### src/rtl/burst_ctrl_pkg.sv
// Shared definitions for burst_ctrl: conversion mode encodings and FSM state type.
package burst_ctrl_pkg;

    localparam logic [1:0] MODE_PASS     = 2'b00;
    localparam logic [1:0] MODE_ONES     = 2'b01;
    localparam logic [1:0] MODE_MAG      = 2'b10;
    localparam logic [1:0] MODE_PASS_ALT = 2'b11;

    typedef enum logic {
        ST_IDLE,
        ST_EMIT
    } state_t;

endpackage

### src/rtl/burst_conv.sv
// Combinational word conversion applied on the capture path of burst_ctrl.
module burst_conv
    import burst_ctrl_pkg::*;
#(
    parameter int WIDTH = 8
) (
    input  logic [WIDTH-1:0] data,
    input  logic [1:0]       mode,
    output logic [WIDTH-1:0] conv_data
);

    logic msb;

    assign msb = data[WIDTH-1];

    always_comb begin
        conv_data = data;
        case (mode)
            MODE_ONES: begin
                if (msb) conv_data = ~data;
            end
            // Two's-complement magnitude; the most negative value maps to itself.
            MODE_MAG: begin
                if (msb) conv_data = ~data + WIDTH'(1);
            end
            default: conv_data = data;
        endcase
    end

endmodule

### src/rtl/burst_ctrl.sv
// Captures one converted word and replays it as a BURST_LEN-beat valid/ready burst.
// Define BURST_CTRL_REMAIN_EN to add the out_remaining beat-count output.
module burst_ctrl
    import burst_ctrl_pkg::*;
#(
    parameter  int WIDTH     = 8,
    parameter  int BURST_LEN = 15,
    localparam int CNT_W     = $clog2(BURST_LEN + 1)
) (
    input  logic             clk,
    input  logic             reset,
    input  logic [WIDTH-1:0] in_data,
    input  logic             in_valid,
    output logic             in_ready,
    input  logic [1:0]       mode,
    output logic [WIDTH-1:0] out_data,
    output logic             out_valid,
    input  logic             out_ready,
    output logic             out_last,
    output logic             busy
`ifdef BURST_CTRL_REMAIN_EN
    ,
    output logic [CNT_W-1:0] out_remaining
`endif
);

    state_t           state;
    state_t           state_nxt;
    logic [CNT_W-1:0] remaining;
    logic [WIDTH-1:0] data_q;
    logic [WIDTH-1:0] conv_w;
    logic             capture;
    logic             xfer;

    burst_conv #(
        .WIDTH(WIDTH)
    ) u_conv (
        .data     (in_data),
        .mode     (mode),
        .conv_data(conv_w)
    );

    always_ff @(posedge clk) begin
        if (reset) state <= ST_IDLE;
        else       state <= state_nxt;
    end

    // in_ready is gated by reset so nothing is accepted while reset is held.
    always_comb begin
        state_nxt = state;
        in_ready  = 1'b0;
        out_valid = 1'b0;
        busy      = 1'b0;
        capture   = 1'b0;
        xfer      = 1'b0;
        case (state)
            ST_IDLE: begin
                in_ready = !reset;
                capture  = in_valid && !reset;
                if (capture) state_nxt = ST_EMIT;
            end
            ST_EMIT: begin
                out_valid = 1'b1;
                busy      = 1'b1;
                xfer      = out_ready;
                if (xfer && remaining == CNT_W'(1)) state_nxt = ST_IDLE;
            end
            default: state_nxt = ST_IDLE;
        endcase
    end

    always_ff @(posedge clk) begin
        if (reset) begin
            data_q    <= '0;
            remaining <= '0;
        end else if (capture) begin
            data_q    <= conv_w;
            remaining <= CNT_W'(BURST_LEN);
        end else if (xfer) begin
            remaining <= remaining - CNT_W'(1);
        end
    end

    assign out_data = data_q;
    assign out_last = out_valid && (remaining == CNT_W'(1));

`ifdef BURST_CTRL_REMAIN_EN
    assign out_remaining = busy ? remaining : '0;
`endif

endmodule

### config.mk
export PLATFORM = asap7
export DESIGN_NAME = burst_ctrl
export DESIGN_NICKNAME = d
export VERILOG_FILES = /design/src/rtl/burst_ctrl_pkg.sv /design/src/rtl/burst_conv.sv /design/src/rtl/burst_ctrl.sv
export SDC_FILE = /design/constraint.sdc
export NUM_CORES = 1
export LEC_CHECK = 0
export ABC_AREA = 1
export BUFFER_PORTS_ARGS = -buffer_cell BUFx3_ASAP7_75t_R
export CORE_MARGIN = 0.75
export CORE_UTILIZATION = 45
export CORNER = BC
export CTS_CLUSTER_DIAMETER = 50
export DETAILED_ROUTE_END_ITERATION = 12
export PLACE_DENSITY = 0.79
export SLEW_MARGIN = 20
export SYNTH_ARGS = -nofsm -noshare
export SYNTH_HDL_FRONTEND = slang
export SYNTH_SLANG_ARGS = --single-unit
### constraint.sdc
# times in ps, capacitances in fF
create_clock -name clk -period 405 [get_ports clk]
set_input_delay 81 -clock clk [delete_from_list [all_inputs] [get_ports clk]]
set_output_delay 81 -clock clk [all_outputs]
set_load 2 [all_outputs]
# ---- After elaboration in Yosys (flattened, before gate mapping)
# Index checks and enable logic that the tools add are counted.
dict set report totals {
  register_bits 13
  output_inout_bits 12
}
dict set report op_classes {
  n_reduce_logical 5
  n_mux 12
  eq_ne 3
  n_bitwise 2
  add_sub_neg 2
}
# op count
set ops {}
lappend ops {{2-to-1 mux 8 bit} 2}
lappend ops {{case mux 8 bit (2 select lines)} 1}
lappend ops {{adder 8 x 1 -> 8 bit (second input constant)} 1}
lappend ops {{2-to-1 mux 4 bit} 2}
lappend ops {{NOT 8 bit} 1}
lappend ops {{2-to-1 mux 1 bit} 6}
lappend ops {{equality test 4 x 1 -> 1 bit (second input constant)} 1}
lappend ops {{subtractor 4 x 1 -> 4 bit (second input constant)} 1}
lappend ops {{logical AND 1 bit} 3}
lappend ops {{equality test 2 x 1 -> 1 bit (second input constant)} 1}
lappend ops {{equality test 2 bit (second input constant)} 1}
lappend ops {{case mux 1 bit (2 select lines)} 1}
lappend ops {{nonzero test 2 bit} 1}
lappend ops {{zero test 1 bit} 1}
lappend ops {{NOT 1 bit} 1}

# ---- Depth between registers and ports, before layout
dict set report logic_depth {
  word_depth 4
  mapped_depth 8
  mapped_depth_nobuf 8
}

# ---- Modules after synthesis
# Synthesis repeated with hierarchy kept, for this count alone.
dict set report unflattened {
  hier_cells 112
  hier_area_um2 14.070
}
# module seq_area_each_um2 area_per_inst_um2 n_inst cells_per_inst
set by_module_without_submodules {}
lappend by_module_without_submodules {burst_ctrl 3.791 9.535 1 71}
lappend by_module_without_submodules {burst_conv 0.000 4.534 1 41}

# ---- Worst setup path before layout
# OpenSTA, ideal clock, no wires.
dict set report synth_path {
  path_type {input to output}
  startpoint {input port reset}
  endpoint {output port in_ready}
  t_arrival_ps 106.1
  setup_slack_ps 217.9
  n_path_buf 1
  path_stages 2
  path_cell_list {BUFx12f NOR2x1}
}
dict set report synth_via {
  elab_chain_cells 2
}
# item line_no
set synth_rtl {}
lappend synth_rtl {{from (decl)} burst_ctrl.sv:11} ;# input logic reset,
lappend synth_rtl {{zero test 1 bit} burst_ctrl.sv:58} ;# in_ready = !reset;
lappend synth_rtl {{2-to-1 mux 1 bit} burst_ctrl.sv:56} ;# case (state)
lappend synth_rtl {{to (decl)} burst_ctrl.sv:14} ;# output logic in_ready,
# Every way passes these cells.

# ---- Final worst setup path
dict set report layout_path {
  startpoint {register state}
  endpoint {output port out_last}
}
dict set report layout_via {
  elab_chain_cells 2
}
# item line_no
set layout_rtl {}
lappend layout_rtl {{from (decl)} burst_ctrl.sv:27} ;# state_t state;
lappend layout_rtl {{from (signal assigned)} burst_ctrl.sv:45} ;# else state <= state_nxt;
lappend layout_rtl {{2-to-1 mux 1 bit} burst_ctrl.sv:56}
lappend layout_rtl {{logical AND 1 bit} burst_ctrl.sv:85} ;# assign out_last = out_valid && (remaining == CNT_W'(1));
lappend layout_rtl {{to (decl)} burst_ctrl.sv:19} ;# output logic out_last,
# Every way passes these cells.

==> results.ini <==
[status]
status=finished clean

[route]
dr.pass1.iters=2
wl_m4_um=14
routed_wl_um=230
antenna_left=0
drt_iter0_markers=13
via_per_inst=5.433
vias=1016
drc=0
wirelength_m2_um=81
wl_m3_um=122
avgRoutedWirePerCell_um=1.230

[die]
die_h_um=7.211
die_x_um=7.211
initial_utilization_pct=47.95
fp.coreArea_um2=30.62
io_pins=26
row_count=20
die-area_um2=52.00

[worst_setup_path]
end_kind=output port
ff2ff_setup_slack_ps=260
reg2reg_depth=6
crit_start=state$_SDFF_PP0_
start_kind=flop
required_ps=324
endpoint=out_last
cp_max_fo=6
critPathKind=flop to output port
reg2reg_to=remaining[2]$_SDFFE_PP0P_
reg2reg_from=state$_SDFF_PP0_
crit_arrival_ps=139

[power]
powerDensity_nw_per_um2=7907
power_w=0.0001395
vdd_drop_max_v=0.003409
total_leakage_power_nw=10.44

[timing]
report.final.hold_viol_count=0
skew_ps=1.478
rsz0062_at_grt=false
hold_ws_ps=36.76
period_minus_slack_ps=219.9
period_share_pct=54.29
tightest_slew_ps=37.29
setup_tns_ps=0
slew_violations=0
fmax_mhz=4548
slew_headroom_pct=88.35
setup_viol=0

[final_layout]
nFillCells=178
utilization_pct=57.62
drive_above_1_share_pct=38.78
area_growth_pct=20.16
final_cells=187
fin_nets=162
antenna_cells=0

[yosys]
avgSynthCellArea_um2=0.1203
syn_area_um2=14.68
synth_cell_types=26
yosysWarnings=1
syn-num-nets=136
ys_seq_area_share_pct=25.82
syn_inst=122
ys_ff_latch=13

[flow_run]
cap_violations=0

[global_route]
grt-ovfl-total=0
first_global_vias=1095
grtUsageTotal_pct=6.143
grt_max_degree=11
grt_pass1_wl_um=412

[clock_tree]
cts_buffer_depth=2
cts_setup_buffers=0
cts_made_buffers=3
cts_tree=built
clkSlewWorstSetupHoldPaths_ps=18
cts.repair.resized=0
cts.sinks=13
htreeDepth=1
ctsHoldBuffers=0
clock-root-buffer=BUFx2
clk_latency_ps=30

[worst_hold_path]
hold_path_class=flop to flop
min_path_cells=1

[placed_design]
dp_cells=183
dp_hpwl_um=201.1
port_buffers=25
place.gp.congestion=0.4612

[layout make-up]
type / instances / area (µm²) / share of cell area (%)
Tap cell: 40 / 1.166 / 6.612
Inverter: 24 / 1.283 / 7.273
Sequential cell: 13 / 3.791 / 21.49
Timing Repair Buffer: 25 / 2.187 / 12.40
Clock buffer: 4 / 0.2916 / 1.653
Multi-Input combinational cell: 81 / 8.923 / 50.58
[critical path, cell delays in order, from the launching register on]
cell	delay [ps]
DFFHQNx1	44
INVx2	18
AND5x1	31
BUFx3	15
[metrics by stage]
stage / instance area (µm²) / setup WS (ps)
CTS: 17.64 / 184.7
detailed placement: 17.35 / 190.7
global route: 17.64 / 180.0
floorplan: 14.68 / 217.9
finish: 17.64 / 185.1
global placement: 17.35 / 191.5
[registers in the layout, indices dropped and copies added (netlist names)]
| name | count |
|---|---|
| out_data | 8 |
| remaining | 4 |
| state | 1 |
[Yosys cell counts]
master	count	area, µm²
XOR2x2	1	0.1604
AO21x1	7	0.6124
NAND3x1	2	0.3208
AND3x4	1	0.2041
NOR3x1	2	0.3208
NOR2x1	12	1.050
AND2x2	4	0.3499
AOI21x1	14	1.633
OR2x2	2	0.1750
BUFx2	1	0.07290
BUFx12f	2	0.5249
AND3x2	1	0.1021
BUFx3	1	0.08748
OA21x2	4	0.4082
INVx1	17	0.7436
OAI21x1	8	0.9331
OAI22x1	2	0.2916
DFFHQNx1	13	3.791
NAND2x1	11	0.9623
AND5x1	2	0.2333
INVx5	1	0.1021
NOR2x2	3	0.4374
AO22x2	1	0.1458
INVx2	5	0.2916
INVx8	1	0.1458
NAND2x2	4	0.5832
[cell usage in the layout (no fill, tap or decap)]
cell type	n
AND2x2	4
AND3x2	1
AND3x4	1
AND5x1	2
AO21x1	7
AO22x2	1
AOI21x1	14
BUFx2	4
BUFx3	25
DFFHQNx1	13
INVx1	17
INVx2	5
INVx5	1
INVx8	1
NAND2x1	11
NAND2x2	4
NAND3x1	2
NOR2x1	12
NOR2x2	3
NOR3x1	2
OA21x2	4
OAI21x1	8
OAI22x1	2
OR2x2	2
XOR2x2	1
[power by group]
group,switching [W],internal (W)
logic,0.0000281,0.0000228
registers,0.00000374,0.0000557
clock network,0.0000160,0.0000131
total,0.0000479,0.0000916
[worst min path at each step]
stage | endpoint | slack, ps | from
2_1_floorplan | out_data[3]$_SDFFE_PP0P_ | 35 | out_data[3]$_SDFFE_PP0P_
3_3_place_gp | out_data[3]$_SDFFE_PP0P_ | 36 | out_data[3]$_SDFFE_PP0P_
3_5_place_dp | out_data[3]$_SDFFE_PP0P_ | 36 | out_data[3]$_SDFFE_PP0P_
4_1_cts | out_data[3]$_SDFFE_PP0P_ | 37 | out_data[3]$_SDFFE_PP0P_
5_1_grt | out_data[7]$_SDFFE_PP0P_ | 38 | out_data[7]$_SDFFE_PP0P_
6_report | out_data[3]$_SDFFE_PP0P_ | 37 | out_data[3]$_SDFFE_PP0P_
[cells by family (layout without fill, tap and decap cells)]
| group | Yosys count | after routing | share of synthesized area [%] |
|---|---|---|---|
| AO/OA/AOI/OAI | 36 | 36 | 27.41 |
| XOR/XNOR | 1 | 1 | 1.092 |
| buffers and inverters | 28 | 53 | 13.41 |
| flip-flops | 13 | 13 | 25.82 |
| AND/OR/NAND/NOR | 44 | 44 | 32.27 |
[per-layer routing]
layer	global-route usage [%]	up-vias	share of wire, %
M5	3.328	0	5.2
M7	0	-	0
M1	-	438	-
M3	13.87	37	53
M6	0	0	0
M4	1.238	15	6.1
M2	11.35	526	35
Power figures use the tool's default switching activity.
